<file path="config.mk">
export PLATFORM = ihp-sg13g2
export DESIGN_NAME = const_sub_stage
export DESIGN_NICKNAME = d
export VERILOG_FILES = /design/src/rtl/ascon_pkg.sv /design/src/rtl/substitution_layer.sv /design/src/rtl/const_sub_stage.sv
export SDC_FILE = /design/constraint.sdc
export NUM_CORES = 1
export LEC_CHECK = 0
export BUFFER_PORTS_ARGS = -buffer_cell sg13g2_buf_2
export CAP_MARGIN = 15
export CORE_MARGIN = 20
export CORE_UTILIZATION = 59
export CTS_BUF_LIST = sg13g2_buf_4
export DETAILED_ROUTE_END_ITERATION = 10
export PLACE_DENSITY_LB_ADDON = 0.1
export SYNTH_ARGS = -nofsm -noshare
export SYNTH_HDL_FRONTEND = slang
export SYNTH_SLANG_ARGS = --single-unit
</file>
<file path="constraint.sdc">
create_clock -name clk_i -period 3.5 [get_ports clk_i]
set_input_delay 0.7 -clock clk_i [delete_from_list [all_inputs] [get_ports clk_i]]
set_output_delay 0.7 -clock clk_i [all_outputs]
set_load 0.1 [all_outputs]
</file>
<file path="src/rtl/ascon_pkg.sv">
// Shared Ascon types and constants for the permutation datapath.
package ascon_pkg;

  localparam int WORD_WIDTH     = 64;
  localparam int NUM_WORDS      = 5;
  localparam int ROUNDS_MAX     = 12;
  localparam int CONST_IDX_LAST = 15;

  typedef logic [NUM_WORDS-1:0][WORD_WIDTH-1:0] ascon_state_t;
  typedef logic [3:0] round_idx_t;

  localparam logic [7:0] ROUND_CONST [16] = '{
    8'h3c, 8'h2d, 8'h1e, 8'h0f, 8'hf0, 8'he1, 8'hd2, 8'hc3,
    8'hb4, 8'ha5, 8'h96, 8'h87, 8'h78, 8'h69, 8'h5a, 8'h4b
  };

  typedef struct packed {
    ascon_state_t state;
    round_idx_t   idx;
    logic         last;
  } beat_t;

  function automatic logic [7:0] round_const(input round_idx_t idx);
    return ROUND_CONST[idx];
  endfunction

endpackage

</file>
<file path="src/rtl/substitution_layer.sv">
// Combinational Ascon 5-bit S-box applied bitsliced across all 64 columns.
module substitution_layer
  import ascon_pkg::*;
(
  input  ascon_state_t state_i,
  output ascon_state_t state_o
);

  logic [WORD_WIDTH-1:0] w_x [NUM_WORDS];
  logic [WORD_WIDTH-1:0] w_t [NUM_WORDS];
  logic [WORD_WIDTH-1:0] w_y [NUM_WORDS];

  always_comb begin
    for (int i = 0; i < NUM_WORDS; i++) w_x[i] = state_i[i];
    w_x[0] = w_x[0] ^ w_x[4];
    w_x[4] = w_x[4] ^ w_x[3];
    w_x[2] = w_x[2] ^ w_x[1];
    // chi-like nonlinear step, then the output linear fix-up
    for (int i = 0; i < NUM_WORDS; i++) w_t[i] = ~w_x[i] & w_x[(i + 1) % NUM_WORDS];
    for (int i = 0; i < NUM_WORDS; i++) w_y[i] = w_x[i] ^ w_t[(i + 1) % NUM_WORDS];
    w_y[1] = w_y[1] ^ w_y[0];
    w_y[0] = w_y[0] ^ w_y[4];
    w_y[3] = w_y[3] ^ w_y[2];
    w_y[2] = ~w_y[2];
    for (int i = 0; i < NUM_WORDS; i++) state_o[i] = w_y[i];
  end

endmodule

</file>
<file path="src/rtl/const_sub_stage.sv">
// Ascon round front half: round-constant addition plus S-box, one registered stage.
// Define ASCON_CONST_SUB_SKID_EN for a 2-entry skid buffer with a registered in_ready_o.
module const_sub_stage
  import ascon_pkg::*;
(
  input  logic         clk_i,
  input  logic         rst_ni,
  input  logic         in_valid_i,
  output logic         in_ready_o,
  input  logic         start_i,
  input  logic [3:0]   rounds_i,
  input  ascon_state_t state_i,
  output logic         out_valid_o,
  input  logic         out_ready_i,
  output ascon_state_t state_o,
  output logic [3:0]   round_idx_o,
  output logic         last_o,
  output logic         err_o
);

  logic         w_push;
  round_idx_t   w_idx;
  logic         w_err_set;
  logic         w_err_clr;
  ascon_state_t w_state_ca;
  ascon_state_t w_state_sb;
  beat_t        w_beat;
  beat_t        w_out;
  logic         w_out_vld;

  logic         r_active;
  round_idx_t   r_seq_idx;
  logic         r_err;

  assign w_push = in_valid_i && in_ready_o;

  // Bad rounds fall back to a full 12-round run; stray continuations pin to the last index.
  always_comb begin
    w_idx     = r_seq_idx + 4'd1;
    w_err_set = 1'b0;
    w_err_clr = 1'b0;
    if (start_i) begin
      if (rounds_i == 4'd0 || rounds_i > 4'(ROUNDS_MAX)) begin
        w_idx     = 4'(16 - ROUNDS_MAX);
        w_err_set = 1'b1;
      end else begin
        w_idx     = 4'd0 - rounds_i;
        w_err_clr = 1'b1;
      end
    end else if (!r_active || r_seq_idx == 4'(CONST_IDX_LAST)) begin
      w_idx     = 4'(CONST_IDX_LAST);
      w_err_set = 1'b1;
    end
  end

  always_ff @(posedge clk_i or negedge rst_ni) begin
    if (!rst_ni) begin
      r_active  <= 1'b0;
      r_seq_idx <= '0;
      r_err     <= 1'b0;
    end else if (w_push) begin
      r_active  <= 1'b1;
      r_seq_idx <= w_idx;
      if (w_err_set)      r_err <= 1'b1;
      else if (w_err_clr) r_err <= 1'b0;
    end
  end

  always_comb begin
    w_state_ca       = state_i;
    w_state_ca[2][7:0] = state_i[2][7:0] ^ round_const(w_idx);
  end

  substitution_layer u_sbox (
    .state_i (w_state_ca),
    .state_o (w_state_sb)
  );

  assign w_beat = '{state: w_state_sb, idx: w_idx, last: (w_idx == 4'(CONST_IDX_LAST))};

`ifdef ASCON_CONST_SUB_SKID_EN
  // r_buf[0] drives the outputs; entries 1 and 2 absorb beats accepted during a stall.
  beat_t      r_buf [3];
  logic [1:0] r_cnt;
  logic       r_in_rdy;
  logic       w_pop;
  logic [1:0] w_wr;
  logic [1:0] w_cnt_nxt;

  assign w_pop     = (r_cnt != 2'd0) && out_ready_i;
  assign w_wr      = r_cnt - {1'b0, w_pop};
  assign w_cnt_nxt = r_cnt + {1'b0, w_push} - {1'b0, w_pop};

  always_ff @(posedge clk_i or negedge rst_ni) begin
    if (!rst_ni) begin
      r_cnt    <= 2'd0;
      r_in_rdy <= 1'b0;
      for (int i = 0; i < 3; i++) r_buf[i] <= '0;
    end else begin
      if (w_pop) begin
        for (int i = 0; i < 2; i++) r_buf[i] <= r_buf[i+1];
      end
      if (w_push) r_buf[w_wr] <= w_beat;
      r_cnt    <= w_cnt_nxt;
      r_in_rdy <= (w_cnt_nxt != 2'd3);
    end
  end

  assign in_ready_o = r_in_rdy;
  assign w_out      = r_buf[0];
  assign w_out_vld  = (r_cnt != 2'd0);
`else
  beat_t r_out;
  logic  r_out_vld;

  assign in_ready_o = rst_ni && (!r_out_vld || out_ready_i);

  always_ff @(posedge clk_i or negedge rst_ni) begin
    if (!rst_ni) begin
      r_out_vld <= 1'b0;
      r_out     <= '0;
    end else if (w_push) begin
      r_out_vld <= 1'b1;
      r_out     <= w_beat;
    end else if (out_ready_i) begin
      r_out_vld <= 1'b0;
    end
  end

  assign w_out     = r_out;
  assign w_out_vld = r_out_vld;
`endif

  assign out_valid_o = w_out_vld;
  assign state_o     = w_out.state;
  assign round_idx_o = w_out.idx;
  assign last_o      = w_out.last;
  assign err_o       = r_err;

endmodule

</file>
==> results.yml, run 1 <==
logic_synthesis:
  synth_ff_type: "dfrbpq_1"
  ys_types: 39
  syn_avg_cell_area_um2: 15.67
  ys_seq_area_frac: 0.4322
  syn_inst: 2372
  synthesis.area_um2: 37180
  yosysWarnings: 1
  ys_ff_latch: 328
  synth_nets: 2701
setup_path:
  cp.arrival_ns: 1.18
  setup.worst_path.start_class: "primary input"
  crit_buf_inv: 2
  cp_slowest_cell: "buf_2"
  cp_top_family: "buffers and inverters"
  crit_path_cell_trace: "buf_2 -> nand2b_1 -> and2_1 -> buf_2"
  critPathKind: "primary input to output port"
  endpoint_kind: "output port"
  max_stage_delay_ns: 0.23
  path_max_fanout: 3
  required_ns: 2.80
  crit_top_cell: "buf_2"
sta:
  post-route-period-util: 0.5363
  grt_setup_unrepaired: "false"
  slew_headroom: 0.8584
  setup_tns_ns: 0
  fmax_mhz: 532.8
  setup_ws_ns: 1.623
  final_hold_viol_count: 0
  fin_hold_ws_ns: 0.2849
  clock_skew_ns: 0.02377
  tightest_slew_ns: 0.3551
  finalMaxSlewViolations: 0
  min_period_ns: 1.877
  drv_fanout: 0
  setup_violations: 0
final_layout:
  multiInputGateArea_um2: 18850
  antenna_cells: 0
  syn_to_final_growth_pct: 16.67
  drive_gt1_frac: 0.2470
  post-route-util: 0.7046
  fin_cells: 3061
  seq_area_um2: 16070
  final_area_um2: 43380
  fillers: 2966
  fin_nets: 3351
power:
  finalPower_mw: 13.47
  max-vdd-ir-drop_v: 0.008170
  pwr_density_cell_nw_per_um2: 310.5
  p_leak_nw: 1414
global_route:
  grt_use_metal4: 0.001822
  grt_first_pass_wirelength_um: 130600
  overflow: 0
  antenna_found_initial: 0
  grt_max_degree: 9
  grt_util_metal2: 0.3227
  grt_pass1_vias: 17810
  grtUsageTotal: 0.1327
  metal3_usage: 0.2170
  gr-max-usage-layer: "Metal2"
cts:
  cts_buffers: 65
  cts_buffer_depth: 3
  clk_pin_slew_ns: 0.05
  cts_root_buffer: "buf_4"
  cts.sinks: 328
  cts_tree: "done"
  cts_resized: 0
  post-cts-setup-buffers: 0
  cts_htree_levels: 3
  clkLatencyLatePin_ns: 0.40
  cts_hold_buffers: 0
route:
  drtIter0Drc: 938
  final_antenna_net_count: 0
  vias_per_cell: 5.794
  vias: 17740
  route.metal4.wl_um: 2816
  routed_wl_um: 89910
  route.metal3.wl_um: 40710
  drc: 0
  wire_per_inst_um: 29.37
  dr.pass1.iters: 5
  wl_metal2_um: 46370
floorplan:
  start_util: 0.6039
  die_w_um: 291.0
  dieArea_um2: 84700
  tap_cells: 0
  ios: 657
  dieHeight_um: 291.0
  rows: 65
  core-area_um2: 61560
job:
  cap_violations: 0
min_path:
  worstHoldPathType: "flip-flop to flip-flop"
placed_design:
  place.gp.congestion: 0.6340
  dpl_cell_area_um2: 42160
  pre_cts_ws_ns: 1.270
  io_buffers: 656
  dp_hpwl_um: 77900
  post-place-cells: 2955
outcome:
  status: "complete, no violations"
logic make-up after synthesis:
kind of cell,count (synthesis),share of synthesized area
AOI/OAI and AO/OA,425,0.1052
buffers and inverters,251,0.06091
DFF,328,0.4322
muxes,13,0.007418
and+or+nand+nor,786,0.1722
xor gates and xnor gates,569,0.2221
sequential cells by signal, indices dropped and copies added, names as in the netlist:
name,flops
err_o,1
last_o,1
out_valid_o,1
r_active,1
round_idx_o,4
state_o,320
Yosys cell counts, types with 13 or more instances:
master	number	area, µm²
a21oi_1	25	226.8
nand3_1	70	635.0
xnor2_1	553	8027
nand2_1	391	2838
xor2_1	16	232.2
nand2b_1	13	117.9
and2_1	13	117.9
nor2b_1	125	1134
buf_1	205	1488
dfrbpq_1	328	16070
nor2_1	77	558.8
o21ai_1	386	3502
or2_1	58	526.2
placed cells by master, fill, tap and decap left out, types with 7 or more instances in the layout:
cell / count
buf_2: 662
nand2_1: 391
and2_1: 13
inv_2: 14
or2_1: 58
mux2_1: 11
nand2b_1: 13
nor2b_1: 125
buf_1: 161
nor2_1: 77
xor2_1: 16
o21ai_1: 386
xnor2_1: 553
nor3_1: 9
buf_4: 66
nand3_1: 70
nand4_1: 7
dfrbpq_1: 328
inv_1: 32
a21oi_1: 25
worst paths after layout:
path                            slack, ns         start            to  cells after the start
worst max-delay path                 1.62   out_ready_i    in_ready_o                      4
worst min-delay path                 0.28  state_o[149]  state_o[149]                      2
worst max register to register       1.83   out_valid_o   state_o[73]                     10
worst min register to register       0.28  state_o[149]  state_o[149]                      2
max in group asynchronous            1.74        rst_ni  state_o[270]                      7
min in group asynchronous            0.72        rst_ni  state_o[250]                      2
where the power goes:
part / total, mW / internal [mW] / switching [mW]
clock network: 1.67 / 0.735 / 0.931
logic: 5.31 / 1.19 / 4.12
registers: 6.49 / 6.12 / 0.369
cell type report:
type	instances	share of cell area
multi-input cells	1793	0.4345
inverters	10	0.001297
clock inverters	41	0.006316
repair buffers	824	0.1657
flip-flops and latches	328	0.3704
clock buffers	65	0.02175
metal layers:
layer | share of wire | vias to the layer above
Metal2 | 0.52 | 8145
Metal1 | - | 9171
Metal4 | 0.031 | 2
Metal5 | 0.00012 | -
Metal3 | 0.45 | 417
worst register-to-register path, delay by kind of cell (launching register included):
kind	cells	stage delay, ns
AND/OR/NAND/NOR	4	0.44
AO/OA/AOI/OAI	1	0.05
buffers and inverters	5	0.82
flip-flops	1	0.20
Power figures use the tool's default switching activity.
==> run 2, diff against run 1 <==
--- a/config.mk
+++ b/config.mk
@@ -5,10 +5,11 @@
 export SDC_FILE = /design/constraint.sdc
 export NUM_CORES = 1
 export LEC_CHECK = 0
+export ABC_AREA = 1
 export BUFFER_PORTS_ARGS = -buffer_cell sg13g2_buf_2
 export CAP_MARGIN = 15
 export CORE_MARGIN = 20
-export CORE_UTILIZATION = 59
+export CORE_UTILIZATION = 54
 export CTS_BUF_LIST = sg13g2_buf_4
 export DETAILED_ROUTE_END_ITERATION = 10
 export PLACE_DENSITY_LB_ADDON = 0.1
==> constraint.sdc (replaced) <==
create_clock -name clk_i -period 1.9 [get_ports clk_i]
set_input_delay 0.38 -clock clk_i [delete_from_list [all_inputs] [get_ports clk_i]]
set_output_delay 0.38 -clock clk_i [all_outputs]
set_load 0.1 [all_outputs]
==> results.yml, run 2 <==
setup_path:
  path_max_fanout: 5
  max_stage_delay_ns: 0.24
  cp_slowest_cell: "dfrbpq_1"
  crit_buf_inv: 1
  cp_top_family: "simple AND/OR/NAND/NOR gates"
  required_ns: 2.20
  cp.arrival_ns: 1.81
  critPathKind: "flip-flop to flip-flop"
  crit_path_cell_trace: "nand3_1 -> nand2_2 -> nand2_2 -> inv_1 -> o21ai_1 -> nand2_1 -> xor2_1 -> nand2_1 -> xor2_1 -> nand2b_1 -> nand3_1"
  endpoint_kind: "flip-flop"
  setup.worst_path.start_class: "flip-flop"
sta:
  slew_headroom: 0.8951
  grt_setup_unrepaired: "false"
  finalMaxSlewViolations: 0
  setup_ws_ns: 0.3907
  setup_tns_ns: 0
  tightest_slew_ns: 0.2630
  clock_skew_ns: 0.02050
  fmax_mhz: 662.6
  final_hold_viol_count: 0
  setup_violations: 0
  drv_fanout: 1
  min_period_ns: 1.509
  post-route-period-util: 0.7944
global_route:
  antenna_found_initial: 0
  metal3_usage: 0.2088
  overflow: 0
  grt_util_metal2: 0.2992
  grt_first_pass_wirelength_um: 128700
  gr-max-usage-layer: "Metal2"
  grt_pass1_vias: 17990
  grtUsageTotal: 0.1266
  grt_use_metal4: 0.008077
  grt_max_degree: 17
power:
  p_leak_nw: 1621
  p_comb_frac: 0.404
  switchingPower_mw: 10.49
  seqPwrFrac: 0.465
  p_int_mw: 15.18
  swShare: 0.4086
  max-vdd-ir-drop_v: 0.009907
  power_frac_clock: 0.131
  pwr_density_cell_nw_per_um2: 598.5
floorplan:
  die_w_um: 296.1
  ios: 657
  core-area_um2: 64790
  dieArea_um2: 87690
  tap_cells: 0
  rows: 67
  dieHeight_um: 296.1
  start_util: 0.5467
final_layout:
  fin_nets: 3366
  seq_area_um2: 16070
  antenna_cells: 0
  drive_gt1_frac: 0.2603
  largest_reg_flops: 320
  post-route-util: 0.6620
  final_cell_mix: "buf_2, xnor2_1, dfrbpq_1, a21oi_1, nor2_1"
  mostFrequentLayoutCell: "buf_2"
  syn_to_final_growth_pct: 21.08
  fin_cells: 3069
  fillers: 3341
  multiInputGateArea_um2: 17450
logic_synthesis:
  yosys.area.top_type_share: 0.4536
  synthXorXnorAreaFrac: 0.2110
  synth_top_area_cell: "dfrbpq_1"
  syn_avg_cell_area_um2: 15.37
  synth_compound_area_frac: 0.1274
  synth.most_common_cell: "xnor2_1"
  synth-simple-area-share: 0.1535
  yosysWarnings: 1
  ys_seq_area_frac: 0.4536
  ys_ff_latch: 328
  synth_ff_type: "dfrbpq_1"
  synth_comb_area_leader: "XOR/XNOR gates"
  synthMuxAreaShare: 0.0005122
  synth_nets: 2634
  ys_types: 22
  yosys-top-cells-area: "dfrbpq_1, xnor2_1, a21oi_1"
  syn_inst: 2305
  synthesis.area_um2: 35420
  synthTopCellsByCount: "xnor2_1, dfrbpq_1, a21oi_1, nor2_1, buf_1"
cts:
  clk_pin_slew_ns: 0.05
  cts_root_buffer: "buf_4"
  cts_htree_levels: 4
  cts_buffer_depth: 3
  cts.sinks: 328
  post-cts-setup-buffers: 0
  cts_resized: 0
  cts_buffers: 74
  cts_tree: "done"
  clkLatencyLatePin_ns: 0.43
  cts_hold_buffers: 0
min_path:
  worstHoldPathType: "primary input to flip-flop"
outcome:
  status: "finished, violations left"
  violations: "max-fanout violations"
placed_design:
  pre_cts_ws_ns: 0.1184
  post-place-cells: 2961
  place.gp.congestion: 0.6566
  io_buffers: 656
  dp_hpwl_um: 74950
job:
  cap_violations: 0
route:
  drtIter0Drc: 795
  vias: 17460
  vias_per_cell: 5.690
  dr.pass1.iters: 4
  final_antenna_net_count: 0
  wire_per_inst_um: 28.59
  drc: 0
  routed_wl_um: 87750
==> run 2: changes by cell type after synthesis, moves of 47 or more <==
cell and delta:
a21oi_1 +291, inv_1 +81, nand2_1 -211, nand2b_1 +120, nand3_1 -47, nor2_1 +188, nor2b_1 -66, o21ai_1 -211
or2_1 -58, xnor2_1 -105, xor2_1 +51
==> run 2: path summary, 6_finish.rpt <==
check,cells after the start,slack (ns),start,end
worst max-delay path,11,0.39,round_idx_o[1],state_o[1]
worst min register to register,2,0.29,err_o,err_o
worst max register to register,11,0.39,round_idx_o[1],state_o[1]
min in group asynchronous,3,0.41,rst_ni,state_o[141]
max in group asynchronous,6,0.64,rst_ni,state_o[100]
worst min-delay path,3,0.20,out_ready_i,out_valid_o
==> run 2: kinds of logic (layout without fill, tap and decap cells) <==
kind of cell | count (synthesis) | after routing
buffers and inverters | 282 | 1046
AOI/OAI and AO/OA | 496 | 496
DFF | 328 | 328
and+or+nand+nor | 683 | 683
muxes | 1 | 1
xor gates and xnor gates | 515 | 515
==> run 2: worst min-delay path, cell delays in order <==
cell,delay (ns)
buf_2,0.07
nor2b_1,0.05
nand2b_1,0.08
==> run 2: power by group through the flow <==
stage | Combinational [mW] | Clock (mW) | Sequential (mW)
global route | 10.8 | 3.68 | 12.0
floorplan | 2.36 | 0 | 17.4
finish | 10.4 | 3.36 | 11.9
global placement | 10.3 | 0 | 12.0
CTS | 10.4 | 3.39 | 11.9
detailed placement | 10.4 | 0 | 12.0
==> run 2: area by class of cell <==
| type | count | share of cell area |
|---|---|---|
| multi-input cells | 1695 | 0.4068 |
| flip-flops and latches | 328 | 0.3746 |
| repair buffers | 844 | 0.1746 |
| clock buffers | 81 | 0.02741 |
| inverters | 94 | 0.01210 |
| clock inverters | 27 | 0.004442 |
==> run 2: layer usage <==
layer / wire length (µm) / vias up / share of wire
Metal1: - / 9077 / -
Metal2: 44780 / 8038 / 0.51
Metal3: 40010 / 345 / 0.46
Metal4: 2952 / 2 / 0.034
Metal5: 2 / - / 0.000023
==> run 2: metrics by stage <==
stage	power, mW	cell area (µm²)	hold WS [ns]
2_1_floorplan	19.75	35430	0.2831
3_3_place_gp	22.29	41520	0.2785
3_5_place_dp	22.40	41520	0.2824
4_1_cts	25.72	42890	0.1700
5_1_grt	26.57	42890	0.1485
6_report	25.67	42890	0.1954
==> run 3, diff against run 2 <==
--- a/config.mk
+++ b/config.mk
@@ -5,11 +5,11 @@
 export SDC_FILE = /design/constraint.sdc
 export NUM_CORES = 1
 export LEC_CHECK = 0
-export ABC_AREA = 1
+export ABC_AREA = 0
 export BUFFER_PORTS_ARGS = -buffer_cell sg13g2_buf_2
 export CAP_MARGIN = 15
 export CORE_MARGIN = 20
-export CORE_UTILIZATION = 54
+export CORE_UTILIZATION = 50
 export CTS_BUF_LIST = sg13g2_buf_4
 export DETAILED_ROUTE_END_ITERATION = 10
 export PLACE_DENSITY_LB_ADDON = 0.1
==> constraint.sdc (replaced) <==
create_clock -name clk_i -period 1.36 [get_ports clk_i]
set_input_delay 0.272 -clock clk_i [delete_from_list [all_inputs] [get_ports clk_i]]
set_output_delay 0.272 -clock clk_i [all_outputs]
set_load 0.1 [all_outputs]
==> results.yml, run 3 (synthesis results as in run 1) <==
setup_path:
  path_max_fanout: 5
  critPathKind: "flip-flop to flip-flop"
  setup.worst_path.start_class: "flip-flop"
  cp.arrival_ns: 1.72
  required_ns: 1.67
  endpoint_kind: "flip-flop"
route:
  dr.pass1.iters: 4
  drtIter0Drc: 849
  route.metal4.wl_um: 2932
  top_layer: "Metal4"
  routed_wl_um: 91620
  route.metal3.wl_um: 41470
  drc: 0
  vias_per_cell: 5.655
  final_antenna_net_count: 0
  wire_per_inst_um: 28.95
  vias: 17900
  wl_metal2_um: 47210
global_route:
  overflow: 0
  grtUsageTotal: 0.1177
  grt_pass1_vias: 18210
  grt_first_pass_wirelength_um: 133400
  grt_max_degree: 17
  antenna_found_initial: 0
power:
  max-vdd-ir-drop_v: 0.04111
  p_comb_frac: 0.393
  finalPower_mw: 35.54
  switchingPower_mw: 14.11
  seqPwrFrac: 0.470
  p_int_mw: 21.43
  pwr_density_cell_nw_per_um2: 783.6
  p_leak_nw: 2022
  power_frac_clock: 0.136
  swShare: 0.3970
placed_design:
  dp_hpwl_um: 78200
  place.gp.congestion: 0.6369
  pre_cts_ws_ns: -0.2199
  io_buffers: 656
sta:
  grt_setup_unrepaired: "true"
  setup_ws_ns: -0.04322
  clock_skew_ns: 0.01080
  final_hold_viol_count: 0
  slew_headroom: 0.8953
  fmax_mhz: 712.6
  finalMaxSlewViolations: 0
  post-route-period-util: 1.032
  fin_hold_ws_ns: 0.07877
  min_period_ns: 1.403
  tightest_slew_ns: 0.2626
  drv_fanout: 1
  setup_violations: 5
final_layout:
  largest_reg_flops: 320
  mostFrequentLayoutCell: "buf_2"
  antenna_cells: 0
  post-route-util: 0.6209
  final_cell_mix: "buf_2, xnor2_1, nand2_1, o21ai_1, dfrbpq_1"
  drive_gt1_frac: 0.2790
  syn_to_final_growth_pct: 21.98
  fin_nets: 3457
floorplan:
  dieHeight_um: 312.7
  dieArea_um2: 97770
  core-area_um2: 73040
  start_util: 0.5090
  tap_cells: 0
  rows: 71
  die_w_um: 312.7
  ios: 657
min_path:
  worstHoldPathType: "primary input to flip-flop"
cts:
  cts_buffer_depth: 3
  clkLatencyLatePin_ns: 0.44
  cts_tree: "done"
  cts_htree_levels: 4
  cts_hold_buffers: 0
  clk_pin_slew_ns: 0.05
  cts_buffers: 79
  cts.sinks: 328
  cts_root_buffer: "buf_4"
outcome:
  status: "finished, violations left"
  violations: "max-fanout violations, negative setup slack"
job:
  cap_violations: 0
-- run 3: cell types whose count changed in the layout (fill, tap and decap cells not counted), sizes merged, moves of 13 or more --
cell / previous run / this run
nand2: 196 / 393
nor2b: 60 / 126
o21ai: 175 / 386
a21oi: 316 / 26
xnor2: 448 / 553
nor2: 268 / 78
nand3: 23 / 70
inv: 121 / 47
or2: 0 / 59
and2: 0 / 13
buf: 925 / 997
xor2: 67 / 16
nand2b: 133 / 13
-- run 3: final timing paths --
check,start,endpoint,slack (ns),cells past startpoint
min reg2reg,state_o[130],state_o[130],0.28,2
max,round_idx_o[0],state_o[69],-0.04,8
max reg2reg,round_idx_o[0],state_o[69],-0.04,8
min,state_i[15],state_o[207],0.08,4
min in group asynchronous,rst_ni,state_o[117],0.24,3
max in group asynchronous,rst_ni,state_o[5],0.60,5
-- run 3: metal layers --
metal | vias up | global-route usage
Metal4 | 0 | 0.004085
Metal5 | - | 0
Metal3 | 328 | 0.1940
Metal1 | 9420 | -
Metal2 | 8151 | 0.2817
-- run 3: power by group through the flow --
stage	clock network (mW)	registers (mW)	logic (mW)
global placement	0	16.8	13.8
CTS	4.87	16.7	14.0
finish	4.85	16.7	14.0
global route	5.28	16.9	14.6
floorplan	0	23.9	3.32
detailed placement	0	16.9	13.9
-- run 3: critical path, stage by stage, from the launching register on --
cell      delay (ns)
dfrbpq_2        0.23
and2_2          0.13
a21oi_2         0.05
o21ai_1         0.15
buf_4           0.14
xor2_1          0.19
mux2_1          0.21
xnor2_1         0.10
o21ai_1         0.08
-- run 3: area by class of cell --
type / count / area (µm²)
Fill cell: 3865 / 27690
Inverter: 10 / 56.25
Clock buffer: 81 / 1176
Clock inverter: 37 / 246.8
Multi-Input combinational cell: 1793 / 18860
Sequential cell: 328 / 16080
Timing Repair Buffer: 916 / 8930
-- run 3: repair_timing --
action	in CTS	in global routing
endpoints found under the setup margin	13	41
gates resized for setup	5	14
pin swaps	11	16
setup buffers	10	7
hold endpoints to repair	0	0
-- run 3: stage by stage --
stage	instance area (µm²)	instances	setup TNS [ns]
2_1_floorplan	37200	2372	-2.009
3_3_place_gp	43700	3028	-3.030
3_5_place_dp	43720	3031	-7.347
4_1_cts	45240	3159	-0.1219
5_1_grt	45350	3165	-1.348
6_report	45350	3165	-0.07873
